[config.mk]
export PLATFORM = ihp-sg13g2
export DESIGN_NAME = clk_sys_rst_seq
export DESIGN_NICKNAME = d
export VERILOG_FILES = /design/src/rtl/clk_sys_rst_seq.sv
export SDC_FILE = /design/constraint.sdc
export NUM_CORES = 1
export LEC_CHECK = 0
export ABC_AREA = 1
export ABC_CLOCK_PERIOD_IN_PS = 3200
export BUFFER_PORTS_ARGS = -buffer_cell sg13g2_buf_2
export CAP_MARGIN = 20
export CORE_ASPECT_RATIO = 1.75
export CORE_MARGIN = 22
export CORE_UTILIZATION = 40
export CTS_CLUSTER_SIZE = 8
export DETAILED_ROUTE_END_ITERATION = 10
export PLACE_DENSITY = 0.68
export SLEW_MARGIN = 20
export SYNTH_ARGS = -nofsm -noshare
export SYNTH_HDL_FRONTEND = slang
export SYNTH_SLANG_ARGS = --single-unit
[constraint.sdc]
create_clock -name clk_in1 -period 3.2 [get_ports clk_in1]
set_input_delay 0.32 -clock clk_in1 [delete_from_list [all_inputs] [get_ports clk_in1]]
set_output_delay 0.32 -clock clk_in1 [all_outputs]
set_load 0.05 [all_outputs]
[src/rtl/clk_sys_rst_seq.sv]
// Power-up / re-lock sequencer for the clk_sys clock wizard: holds the wizard in reset,
// waits for a qualified lock with bounded retries, then releases the three domain resets in order.
module clk_sys_rst_seq #(
    parameter int unsigned RST_CYCLES    = 64,
    parameter int unsigned LOCK_TIMEOUT  = 65535,
    parameter int unsigned STABLE_CYCLES = 1024,
    parameter int unsigned STAGGER       = 16,
    parameter int unsigned MAX_RETRY     = 4,
    parameter int unsigned CNT_W         = 16
) (
    input  logic       clk_in1,
    input  logic       reset,
    input  logic       reinit,
    input  logic       locked,
    output logic       mmcm_reset,
    output logic       rst_out1,
    output logic       rst_out2,
    output logic       rst_out3,
    output logic       pll_ok,
    output logic       lock_lost,
    output logic       fault,
    output logic [3:0] retry_cnt
);

    localparam int unsigned RETRY_W = 4;
    localparam int unsigned NUM_DOM = 3;

    localparam logic [CNT_W-1:0]   RST_LAST  = CNT_W'(RST_CYCLES - 1);
    localparam logic [CNT_W-1:0]   LOCK_LAST = CNT_W'(LOCK_TIMEOUT - 1);
    localparam logic [CNT_W-1:0]   STAB_LAST = CNT_W'(STABLE_CYCLES - 1);
    localparam logic [CNT_W-1:0]   STAG_LAST = CNT_W'(STAGGER - 1);
    localparam logic [RETRY_W-1:0] RETRY_MAX = RETRY_W'(MAX_RETRY);

    typedef enum logic [2:0] {
        ST_RST,
        ST_WAIT_LOCK,
        ST_STAB,
        ST_REL1,
        ST_REL2,
        ST_REL3,
        ST_RUN,
        ST_FAULT
    } state_e;

    state_e               state_q, state_d;
    logic [CNT_W-1:0]     cnt_q, cnt_d;
    logic [1:0]           sync_q;
    logic                 mmcm_reset_q, mmcm_reset_d;
    logic [NUM_DOM-1:0]   rst_out_q, rst_out_d;
    logic                 pll_ok_q, pll_ok_d;
    logic                 lock_lost_q, lock_lost_d;
    logic                 fault_q, fault_d;
    logic [RETRY_W-1:0]   retry_q, retry_d;
    logic [RETRY_W-1:0]   retry_inc;
    logic                 locked_s;
    logic                 released;

    assign locked_s  = sync_q[1];
    assign released  = (state_q == ST_REL1) || (state_q == ST_REL2) ||
                       (state_q == ST_REL3) || (state_q == ST_RUN);
    assign retry_inc = retry_q + RETRY_W'(1);

    // State, counter, lock synchronizer and registered outputs
    always_ff @(posedge clk_in1) begin
        if (reset) begin
            state_q      <= ST_RST;
            cnt_q        <= '0;
            sync_q       <= '0;
            mmcm_reset_q <= 1'b1;
            rst_out_q    <= '1;
            pll_ok_q     <= 1'b0;
            lock_lost_q  <= 1'b0;
            fault_q      <= 1'b0;
            retry_q      <= '0;
        end else begin
            state_q      <= state_d;
            cnt_q        <= cnt_d;
            sync_q       <= {sync_q[0], locked};
            mmcm_reset_q <= mmcm_reset_d;
            rst_out_q    <= rst_out_d;
            pll_ok_q     <= pll_ok_d;
            lock_lost_q  <= lock_lost_d;
            fault_q      <= fault_d;
            retry_q      <= retry_d;
        end
    end

    // Next state and next output values; reinit beats lock loss beats timers
    always_comb begin
        state_d      = state_q;
        cnt_d        = cnt_q;
        mmcm_reset_d = mmcm_reset_q;
        rst_out_d    = rst_out_q;
        pll_ok_d     = pll_ok_q;
        lock_lost_d  = 1'b0;
        fault_d      = fault_q;
        retry_d      = retry_q;

        if (reinit) begin
            state_d      = ST_RST;
            cnt_d        = '0;
            mmcm_reset_d = 1'b1;
            rst_out_d    = '1;
            pll_ok_d     = 1'b0;
            fault_d      = 1'b0;
            retry_d      = '0;
        end else if (released && !locked_s) begin
            state_d     = ST_RST;
            cnt_d       = '0;
            rst_out_d   = '1;
            pll_ok_d    = 1'b0;
            lock_lost_d = 1'b1;
        end else begin
            case (state_q)
                ST_RST: begin
                    // After a lock loss mmcm_reset rises one cycle late; count only while it is high
                    mmcm_reset_d = 1'b1;
                    if (mmcm_reset_q) begin
                        if (cnt_q == RST_LAST) begin
                            state_d      = ST_WAIT_LOCK;
                            cnt_d        = '0;
                            mmcm_reset_d = 1'b0;
                        end else begin
                            cnt_d = cnt_q + CNT_W'(1);
                        end
                    end
                end
                ST_WAIT_LOCK: begin
                    if (locked_s) begin
                        state_d = ST_STAB;
                        cnt_d   = '0;
                    end else if (cnt_q == LOCK_LAST) begin
                        cnt_d        = '0;
                        retry_d      = retry_inc;
                        mmcm_reset_d = 1'b1;
                        if (retry_inc == RETRY_MAX) begin
                            state_d = ST_FAULT;
                            fault_d = 1'b1;
                        end else begin
                            state_d = ST_RST;
                        end
                    end else begin
                        cnt_d = cnt_q + CNT_W'(1);
                    end
                end
                ST_STAB: begin
                    if (!locked_s) begin
                        state_d = ST_WAIT_LOCK;
                        cnt_d   = '0;
                    end else if (cnt_q == STAB_LAST) begin
                        state_d      = ST_REL1;
                        cnt_d        = '0;
                        rst_out_d[0] = 1'b0;
                    end else begin
                        cnt_d = cnt_q + CNT_W'(1);
                    end
                end
                ST_REL1, ST_REL2, ST_REL3: begin
                    if (cnt_q == STAG_LAST) begin
                        cnt_d = '0;
                        if (state_q == ST_REL1) begin
                            state_d      = ST_REL2;
                            rst_out_d[1] = 1'b0;
                        end else if (state_q == ST_REL2) begin
                            state_d      = ST_REL3;
                            rst_out_d[2] = 1'b0;
                        end else begin
                            state_d  = ST_RUN;
                            pll_ok_d = 1'b1;
                            retry_d  = '0;
                        end
                    end else begin
                        cnt_d = cnt_q + CNT_W'(1);
                    end
                end
                default: begin
                    state_d = state_q;
                end
            endcase
        end
    end

    assign mmcm_reset = mmcm_reset_q;
    assign rst_out1   = rst_out_q[0];
    assign rst_out2   = rst_out_q[1];
    assign rst_out3   = rst_out_q[2];
    assign pll_ok     = pll_ok_q;
    assign lock_lost  = lock_lost_q;
    assign fault      = fault_q;
    assign retry_cnt  = retry_q;

endmodule

After elaboration in Yosys (flattened, before gate mapping)
Cells that the tools add are included.
W data, S select, Z words.

cells by class
  add/sub/neg operators = 2
  $mul = 0
  div/mod/pow operators = 0
  order comparisons = 0
  equality and inequality tests = 20
  shifts and indexed selects = 0
  mux-type cells = 31
  bitwise gates (word level) = 4
  reductions and logical operators = 21

operators by type and width
  cell                     number
  $mux W16                 7
  $pmux W16 S4             1
  $mux W3                  8
  $mux W4                  5
  $add A16 B1 Y16 const B  1
  $eq A16 B10 Y1 const B   1
  $eq A16 B16 Y1 const B   1
  $eq A16 B4 Y1 const B    1
  $eq A16 B6 Y1 const B    1
  $ne A2 B2 Y1 const B     7
  $pmux W3 S4              1
  $reduce_and A4 Y1        3
  $eq A3 B3 Y1 const B     3
  $pmux W4 S2              1
  $reduce_and A7 Y1        1
  $eq A3 B2 Y1 const B     2
  $ne A3 B3 Y1 const B     2
  $reduce_and A3 Y1        2
  $reduce_and A6 Y1        1
  $reduce_or A3 Y1         2
  $mux W1                  5
  $reduce_and A5 Y1        1
  $add A4 B1 Y4 const B    1
  $eq A4 B3 Y1 const B     1
  other kinds (12)         19

storage, ports and cells
  register bits = 32
  bits in latches = 0
  bits in writable memories = 0
  ROM bits = 0
  input bits = 4
  output and inout bits = 11
  logic and storage cells = 89
  memories kept = 0

Logic depth before layout (Yosys ltp)
Gate-level depths: netlist of run 1.

  depth in word-level cells = 7
  gate-level depth with buffers = 12
  depth with buffers taken out = 12

Worst setup path after synthesis of run 1
OpenSTA, ideal clock, no wires.

  path kind = register to register
  start point = register mmcm_reset_q, in the netlist mmcm_reset
  end point = register cnt_q[9]
  library setup time = 0.122 ns
  arrival time = 1.018 ns
  slack = 2.060 ns
  cell stages (with the launch flop) = 9
  path buffers = 1
  clock period less this slack = 1.140 ns
  path through = dfrbpq_1 > inv_1 > a21oi_2 > buf_4 > nand3_1 > nor2_2 > nand2_1 > xor2_1 > nor2_1

between the ends
  cells in the longest elaborated chain, start to end = 2

ends and longest elaborated chain
  item                                RTL line  RTL
  start, declared                     48        logic mmcm_reset_q, mmcm_reset_d;
  start signal, assigned              79        mmcm_reset_q <= mmcm_reset_d;
  $ne A2 B2 Y1 (no source line)       --
  $reduce_and A2 Y1 (no source line)  --
  end signal, assigned                77        cnt_q <= cnt_d;
  end, declared                       46        logic [CNT_W-1:0] cnt_q, cnt_d;

No other way between the ends.
A chain may end at the register's enable or synchronous reset.

Final worst setup path of run 1
  start point = register state_q[2]
  end point = register cnt_q[1]

between the ends
  cells in the longest elaborated chain, start to end = 6
  elaborated cells on any way between the ends = 17
  those cells by class = 7 x eq/ne; 1 x mux; 9 x reduce/logical

ends and longest elaborated chain
  item                                                 RTL line  RTL
  start, declared                                      45        state_e state_q, state_d;
  start signal, assigned                               76        state_q <= state_d;
  $eq A3 B2 Y1 / $eq A3 B3 Y1 (equally long branches)  59, 114
  $logic_or A1 B1 Y1 (2 in a row)                      59        assign released = (state_q == ST_REL1) || (state_q == ST_REL2) ||
  $logic_or A1 B1 Y1                                   60        (state_q == ST_REL3) || (state_q == ST_RUN);
  $logic_and A1 B1 Y1                                  107       end else if (released && !locked_s) begin
  $reduce_or A3 Y1 (no source line)                    --

Several ways; a longest one is shown, not always the timed one.

==> metrics.csv, run 1 <==
metric,value,unit
run_status,completed,
power_density,190,nW/um^2
cts_buffers,9,
synth.ff_latch_count,32,
flow.area_growth_from_synthesis,14.1,%
port_buffers,14,
detail_route.wirelength,5840,microns
antenna_cell_count,0,
synthesis.area_per_instance,13.7,sq um
r2r_start,state_q[2],
final.setup.worst_slack,1.88,ns
worst_pin_slew,0.446,ns
report.final.hold_viol_count,0,
die_area,19000,sq um
timing.final.crit_share,41.3,%
number_of_drc_violations_after_detailed_routing,0,
holdCritPathClass,primary input to flip-flop,
number_of_antenna_violations_at_the_first_check_in_global_routing,0,
grt_setup_unrepaired,no,
dr_total_vias,1653,
final_cell_area,3910,sq um
cap_violations,0,
pin_count_of_the_biggest_net_entering_global_routing,9,
routabilityCongestion,0.497,
fillers,537,
worstSetupStartpoint,state_q[2],
cts_sinks,32,
yosys-top-cells-area,"sg13g2_dfrbpq_1 (46%), sg13g2_nand2_1 (8.7%), sg13g2_nor2_1 (8.0%)",
tap-cell-count,0,
grt_util_all_layers,4.67,%
final_nets,311,
crit_required,3.29,ns
worst_clock_skew_on_the_final_layout,0.00441,ns
cts_setup_buffers,0,
cts-htree-levels,3,
hpwl,4810,microns
place_worst_setup_slack,1.89,ns
peak_freq,757,MHz
finalSetupTns,0,ns
clk_path_buf_depth,2,
maxSlewHeadroom,82.2,%
setup_viol_count_final,0,
dieHeight,167,microns
vdd.ir_drop.worst,1670,uV
wl_per_cell,19.2,microns
tritoncts_clock_tree,done,
multi_input_area,1670,sq um
layout_common_cells,"sg13g2_nand2_1 (41), sg13g2_nor2_1 (38), sg13g2_dfrbpq_1 (32), sg13g2_tiehi (32), sg13g2_inv_1 (25)",
worst-r2r-setup-slack,1.88,ns
timing.setup.critical_path_class,flip-flop to flip-flop,
overall_overflow_remaining_after_global_route,0,
mappedNetlistArea,3430,sq um
placement.cell_area,3780,sq um
die_w,114,microns
grt_first_pass_wirelength,9410,microns
sequential_area_share_after_synthesis,45.7,%
postSynthCellCount,250,
start_util,40.8,%
yosys.area.top_type_share,45.7,%
drive_above_1_share,19.0,%
cts_repair_resize_count,0,
num_io_pins,15,
routedLengthmetal2,3370,microns
synth.largest_area_cell,sg13g2_dfrbpq_1,
clk_pin_slew_worst_paths,0.04,ns
drt_iter0_markers,97,
critPathLaunchType,flip-flop,
final_common_cell,sg13g2_nand2_1,
clockRootBuffer,sg13g2_buf_4,
avgViaCountPerCell,5.42,
power.leakage,0.290,uW
cp_capture_type,flip-flop,
cts_hold_buffers,0,
metal4WireLength,538,microns
drt_pre_antenna_iters,4,
drt.antenna.violating_nets,0,
drv_fanout,0,
drv_slew,0,
seqCellArea,1570,sq um
metal3RoutedLength,1930,microns
worst_ep_arrival_time,1.41,ns
clkLatencyLatePin,0.22,ns
num_rows,32,
via_count_of_the_first_global_routing_pass,1553,
fin_crit,1.32,ns
synth.yosys.warnings,1,
core-area,8420,sq um
synthDistinctLibCells,25,
crit_fanout,8,
worstHoldStart,reset,
## through the flow
stage	hold slack (ns)	std cells	util (%)	power, uW
after floorplan	0.243	281	-	551
after global placement	0.251	296	44.9	555
after CTS	0.215	305	46.5	748
after global routing	0.206	305	46.5	767
after detailed placement	0.257	296	44.9	555
final	0.223	305	46.5	742
## power by group
group | switching, uW | internal, uW | total [uW]
combinational | 9.90 | 3.13 | 13.1
sequential | 1.54 | 536 | 537
clock | 89.3 | 102 | 192
## cell usage after synthesis (all sizes together)
cell type	n
nor2	49
nor2b	12
dfrbpq	32
nand3b	2
nand2	55
a221oi	1
inv	30
a21o	2
and2	2
a21oi	20
xor2	3
buf	1
nor3	8
nand3	18
xnor2	3
nand2b	2
o21ai	8
nor4	1
tiehi	1
## cells by family (layout without fill, tap and decap cells)
kind of cell              Yosys count  count (layout)  synth area share (%)
DFF                                32              32                  45.7
other                               1              32                 0.212
xor gates and xnor gates            6               6                  2.54
and+or+nand+nor                   149             149                  37.1
buffers and inverters              31              55                  5.55
AOI/OAI and AO/OA                  31              31                  8.88
## metal layers
layer | global-route usage (%) | share of wire, % | vias to the layer above
Metal5 | 0 | 0 | -
Metal4 | 0.373 | 9.2 | 0
Metal3 | 5.57 | 33 | 64
Metal2 | 13.7 | 58 | 688
Metal1 | - | - | 901
## path summary, 6_finish.rpt
kind                                  end  cells after the start
worst max register to register   cnt_q[1]                     10
worst max-delay path             cnt_q[1]                     10
worst min register to register  sync_q[1]                      1
worst min-delay path            sync_q[0]                      2
## critical path: stages, from the launching register on
cell and delay (ns):
sg13g2_dfrbpq_1 0.22, sg13g2_inv_1 0.07, sg13g2_nor2_1 0.07, sg13g2_a21oi_2 0.10, sg13g2_o21ai_1 0.09, sg13g2_nand2_2 0.07, sg13g2_nand2_2 0.14, sg13g2_inv_4 0.09
sg13g2_nand2_2 0.08, sg13g2_buf_1 0.16, sg13g2_nor3_1 0.10
## sequential cells by signal, summed over array words and instances, names as in the netlist
name / flops
cnt_q: 16
retry_cnt: 4
rst_out_q: 3
state_q: 3
sync_q: 2
fault: 1
lock_lost: 1
mmcm_reset: 1
pll_ok: 1
## cell type report
cell class                 count  area share [%]
clock buffer                   9            3.34
inverter                      30            4.50
multi-input combinational    186            42.6
sequential                    32            40.1
tie                           32            5.93
timing repair buffer          16            3.62
No activity file was read; power rests on OpenSTA's default activity.
==> run 2: changes to the inputs <==
--- a/config.mk
+++ b/config.mk
@@ -6,7 +6,7 @@
 export NUM_CORES = 1
 export LEC_CHECK = 0
 export ABC_AREA = 1
-export ABC_CLOCK_PERIOD_IN_PS = 3200
+export ABC_CLOCK_PERIOD_IN_PS = 1130
 export BUFFER_PORTS_ARGS = -buffer_cell sg13g2_buf_2
 export CAP_MARGIN = 20
 export CORE_ASPECT_RATIO = 1.75
@@ -14,7 +14,7 @@
 export CORE_UTILIZATION = 40
 export CTS_CLUSTER_SIZE = 8
 export DETAILED_ROUTE_END_ITERATION = 10
-export PLACE_DENSITY = 0.68
+export PLACE_DENSITY = 0.7
 export SLEW_MARGIN = 20
 export SYNTH_ARGS = -nofsm -noshare
 export SYNTH_HDL_FRONTEND = slang
==> constraint.sdc (replaced) <==
create_clock -name clk_in1 -period 1.13 [get_ports clk_in1]
set_input_delay 0.113 -clock clk_in1 [delete_from_list [all_inputs] [get_ports clk_in1]]
set_output_delay 0.113 -clock clk_in1 [all_outputs]
set_load 0.05 [all_outputs]
==> metrics.csv, run 2 (synthesis gave the netlist of run 1 again) <==
metric,value,unit
start_util,40.8,%
antenna_cell_count,0,
place_worst_setup_slack,-0.0390,ns
dieHeight,167,microns
top_register,cnt_q,
drv_fanout,0,
power.leakage,0.248,uW
clockRootBuffer,sg13g2_buf_4,
run_status,"complete, but fails checks",
hpwl,5370,microns
routabilityCongestion,0.493,
number_of_drc_violations_after_detailed_routing,0,
cts-htree-levels,3,
num_io_pins,15,
clkLatencyLatePin,0.23,ns
metal3RoutedLength,2110,microns
grt_first_pass_wirelength,10600,microns
peak_freq,877,MHz
cts_buffers,9,
num_rows,32,
drive_above_1_share,30.6,%
setup_viol_count_final,3,
largest_register_ffs,16,
crit_buf_inv,1,
critPathTopFamily,simple AND/OR/NAND/NOR gates,
avgViaCountPerCell,5.01,
critical_path.max_stage_delay,0.24,ns
final_common_cell,sg13g2_buf_1,
vdd.ir_drop.worst,5240,uV
port_buffers,14,
flow.area_growth_from_synthesis,36.1,%
cells_along_the_critical_path,inv_4 > nor2_2 > a21oi_2 > o21ai_1 > nand2_2 > nand2_2 > nor2b_2 > nand2_2 > nand2_1 > a21oi_1,
clk_path_buf_depth,2,
crit_fanout,5,
clk_pin_slew_worst_paths,0.04,ns
drv_slew,0,
cts_sinks,32,
worst_clock_skew_on_the_final_layout,0.00506,ns
routedLengthmetal2,4480,microns
grt_setup_unrepaired,yes,
drt.antenna.violating_nets,0,
wl_per_cell,18.6,microns
number_of_antenna_violations_at_the_first_check_in_global_routing,0,
die_w,114,microns
fin_crit,1.14,ns
critPathLaunchType,flip-flop,
tritoncts_clock_tree,done,
drt_pre_antenna_iters,4,
final_nets,378,
drt_iter0_markers,94,
dr_total_vias,1900,
critical-path-slowest-cell,sg13g2_dfrbpq_2,
cap_violations,0,
pin_count_of_the_biggest_net_entering_global_routing,9,
grt_util_all_layers,5.27,%
violated_checks,negative setup slack,
holdCritPathClass,primary input to flip-flop,
timing.setup.critical_path_class,flip-flop to flip-flop,
report.final.hold_viol_count,0,
die_area,19000,sq um
cp_capture_type,flip-flop,
critical_path.most_common_cell,sg13g2_nand2_2,
core-area,8420,sq um
crit_required,1.24,ns
via_count_of_the_first_global_routing_pass,1721,
timing.final.crit_share,101,%
worst_pin_slew,0.200,ns
fillers,517,
metal4WireLength,447,microns
final.setup.worst_slack,-0.00982,ns
maxSlewHeadroom,92.0,%
power_density,479,nW/um^2
layout_common_cells,"sg13g2_buf_1 (66), sg13g2_tiehi (32), sg13g2_nand2_1 (30)",
worst_ep_arrival_time,1.25,ns
tap-cell-count,0,
overall_overflow_remaining_after_global_route,0,
finalSetupTns,-0.0223,ns
detail_route.wirelength,7040,microns
[run 2: cell type report]
type | instances | area (sq um) | share of cell area [%]
Timing Repair Buffer | 83 | 682 | 14.6
Clock buffer | 16 | 181 | 3.89
Sequential cell | 32 | 1600 | 34.3
Multi-Input combinational cell | 186 | 1780 | 38.2
Tie cell | 32 | 232 | 4.97
Inverter | 30 | 187 | 4.00
[run 2: power breakdown]
group / internal, uW / switching (uW)
registers: 1520 / 3.13
clock network: 360 / 300
logic: 20.1 / 33.7
total: 1900 / 337
[run 2: worst paths after layout]
check / to / startpoint / cells after the start / slack (ns)
worst min-delay path: sync_q[0] / locked / 2 / 0.04
worst min register to register: sync_q[1] / sync_q[0] / 1 / 0.26
worst max-delay path: retry_cnt[2] / state_q[1] / 10 / -0.01
worst max register to register: retry_cnt[2] / state_q[1] / 10 / -0.01
[run 2: what timing repair did]
action	4_1_cts	5_1_grt
setup buffers	5	17
hold buffers	0	1
pin swaps	5	26
endpoints found under the hold margin	0	2
gates resized for setup	7	45
endpoints found under the setup margin	14	23
[run 2: per-layer routing]
layer,GRT usage (%),up-vias,share of wire (%)
Metal1,-,1048,-
Metal2,16.1,802,64
Metal3,6.07,50,30
Metal4,0,0,6.4
Metal5,0,-,0
[run 2: stage by stage]
step	hold WS, ns	area (sq um)	utilization, %	cells	power [uW]
floorplan	0.166	3660	-	281	1560
global placement	0.241	4150	49.3	341	1580
detailed placement	0.244	4150	49.3	341	1580
CTS	0.00323	4390	52.1	362	2240
global route	0.0147	4670	55.5	379	2310
finish	0.0401	4670	55.5	379	2240
==> run 3: changes to the inputs <==
--- a/config.mk
+++ b/config.mk
@@ -9,12 +9,15 @@
 export ABC_CLOCK_PERIOD_IN_PS = 1130
 export BUFFER_PORTS_ARGS = -buffer_cell sg13g2_buf_2
 export CAP_MARGIN = 20
+export CELL_PAD_IN_SITES_DETAIL_PLACEMENT = 1
+export CELL_PAD_IN_SITES_GLOBAL_PLACEMENT = 1
 export CORE_ASPECT_RATIO = 1.75
 export CORE_MARGIN = 22
 export CORE_UTILIZATION = 40
 export CTS_CLUSTER_SIZE = 8
 export DETAILED_ROUTE_END_ITERATION = 10
-export PLACE_DENSITY = 0.7
+export GPL_TIMING_DRIVEN = 0
+export PLACE_DENSITY = 0.84
 export SLEW_MARGIN = 20
 export SYNTH_ARGS = -nofsm -noshare
 export SYNTH_HDL_FRONTEND = slang
==> metrics.csv, run 3 (synthesis gave the netlist of run 1 again) <==
metric,value,unit
run_status,"complete, but fails checks",
violated_checks,negative setup slack,
clkLatencyLatePin,0.23,ns
report.final.hold_viol_count,0,
crit_buf_inv,3,
worst_clock_skew_on_the_final_layout,0.00690,ns
critical_path.max_stage_delay,0.22,ns
placement.cell_area,3800,sq um
clockRootBuffer,sg13g2_buf_4,
holdCritPathClass,primary input to flip-flop,
worstHoldStart,locked,
tap-cell-count,0,
detail_route.wirelength,10100,microns
peak_freq,803,MHz
timing.setup.critical_path_class,flip-flop to flip-flop,
dr_total_vias,2241,
finish.cell_count_without_fillers,382,
tritoncts_clock_tree,done,
cts-htree-levels,3,
finalSetupTns,-1.95,ns
worst_ep_arrival_time,1.35,ns
wl_per_cell,26.3,microns
cells_along_the_critical_path,buf_1 > nor2_2 > nand2_2 > inv_2 > nand3_1 > nand3_1 > nand2_2 > buf_8 > nor3_2,
flow.area_growth_from_synthesis,42.9,%
routabilityCongestion,0.491,
num_rows,32,
power.leakage,0.197,uW
final_nets,381,
dieHeight,167,microns
vdd.ir_drop.worst,4040,uV
drive_above_1_share,37.7,%
final.setup.worst_slack,-0.115,ns
crit_fanout,8,
place_worst_setup_slack,-0.302,ns
drt.antenna.violating_nets,0,
final_cell_area,4900,sq um
largest_register_ffs,16,
num_io_pins,15,
worstSetupStartpoint,state_q[2],
layout_common_cells,"sg13g2_buf_1 (59), sg13g2_nand2_2 (32), sg13g2_tiehi (32)",
number_of_drc_violations_after_detailed_routing,0,
crit_required,1.23,ns
drv_slew,0,
via_count_of_the_first_global_routing_pass,1926,
clk_pin_slew_worst_paths,0.04,ns
critical-path-slowest-cell,sg13g2_dfrbpq_2,
r2r_start,state_q[2],
drt_pre_antenna_iters,4,
final_common_cell,sg13g2_buf_1,
overall_overflow_remaining_after_global_route,0,
drt_iter0_markers,181,
die_area,19000,sq um
power_density,467,nW/um^2
cts_buffers,9,
critPathLaunchType,flip-flop,
cap_violations,0,
fin_crit,1.25,ns
grt_util_all_layers,6.50,%
grt_first_pass_wirelength,13100,microns
cts_sinks,32,
die_w,114,microns
pin_count_of_the_biggest_net_entering_global_routing,9,
critPathTopFamily,simple AND/OR/NAND/NOR gates,
antenna_cell_count,0,
hpwl,5350,microns
cp_capture_type,flip-flop,
clk_path_buf_depth,2,
drv_fanout,0,
maxSlewHeadroom,92.5,%
top_register,cnt_q,
avgViaCountPerCell,5.87,
port_buffers,14,
setup_viol_count_final,26,
timing.final.crit_share,110,%
worst_pin_slew,0.187,ns
placedCellCount,297,
grt_setup_unrepaired,yes,
holdWs,0.0413,ns
core-area,8420,sq um
number_of_antenna_violations_at_the_first_check_in_global_routing,0,
start_util,40.8,%
## run 3: cell count changes in the layout (fill, tap and decap cells not counted), moves of 5 or more
cell / delta
sg13g2_nor2_1: -8
sg13g2_nor2_2: +8
sg13g2_buf_1: -7
sg13g2_nand2_1: -7
sg13g2_nand2_2: +7
sg13g2_buf_8: +5
## run 3: area by class of cell
type	count	area [sq um]
Timing Repair Buffer	85	820
Buffer	1	23.6
Multi-Input combinational cell	186	1850
Tie cell	32	232
Clock buffer	16	181
Sequential cell	32	1600
Fill cell	630	3510
Inverter	30	192
## run 3: what timing repair did
| item | 4_1_cts | 5_1_grt |
|---|---|---|
| resized for setup | 49 | 42 |
| hold buffers | 0 | 2 |
| setup endpoints to repair | 25 | 28 |
| hold endpoints to repair | 0 | 1 |
| pin swaps | 17 | 31 |
| setup buffers | 41 | 29 |
## run 3: worst paths after layout
kind,to,slack [ns],cells past startpoint
setup / recovery,cnt_q[1],-0.12,9
hold / removal,sync_q[0],0.04,2
setup reg to reg,cnt_q[1],-0.12,9
hold reg to reg,sync_q[1],0.26,1
## run 3: per-layer routing
metal | part of all wire, % | up-vias | global-route usage (%) | wire length (microns)
Metal2 | 62 | 1071 | 20.4 | 6250
Metal3 | 28 | 121 | 6.77 | 2850
Metal1 | - | 1045 | - | -
Metal4 | 9.2 | 4 | 0.473 | 922
Metal5 | 0.24 | - | 0 | 24
## run 3: report_power, final
group | internal, uW | switching, uW
sequential | 1520 | 3.49
combinational | 31.6 | 43.0
clock | 361 | 333
## run 3: stage by stage
step	power [uW]	util, %
2_1_floorplan	1560	-
3_3_place_gp	1570	45.0
3_5_place_dp	1570	45.1
4_1_cts	2250	52.9
5_1_grt	2350	58.3
6_report	2290	58.3
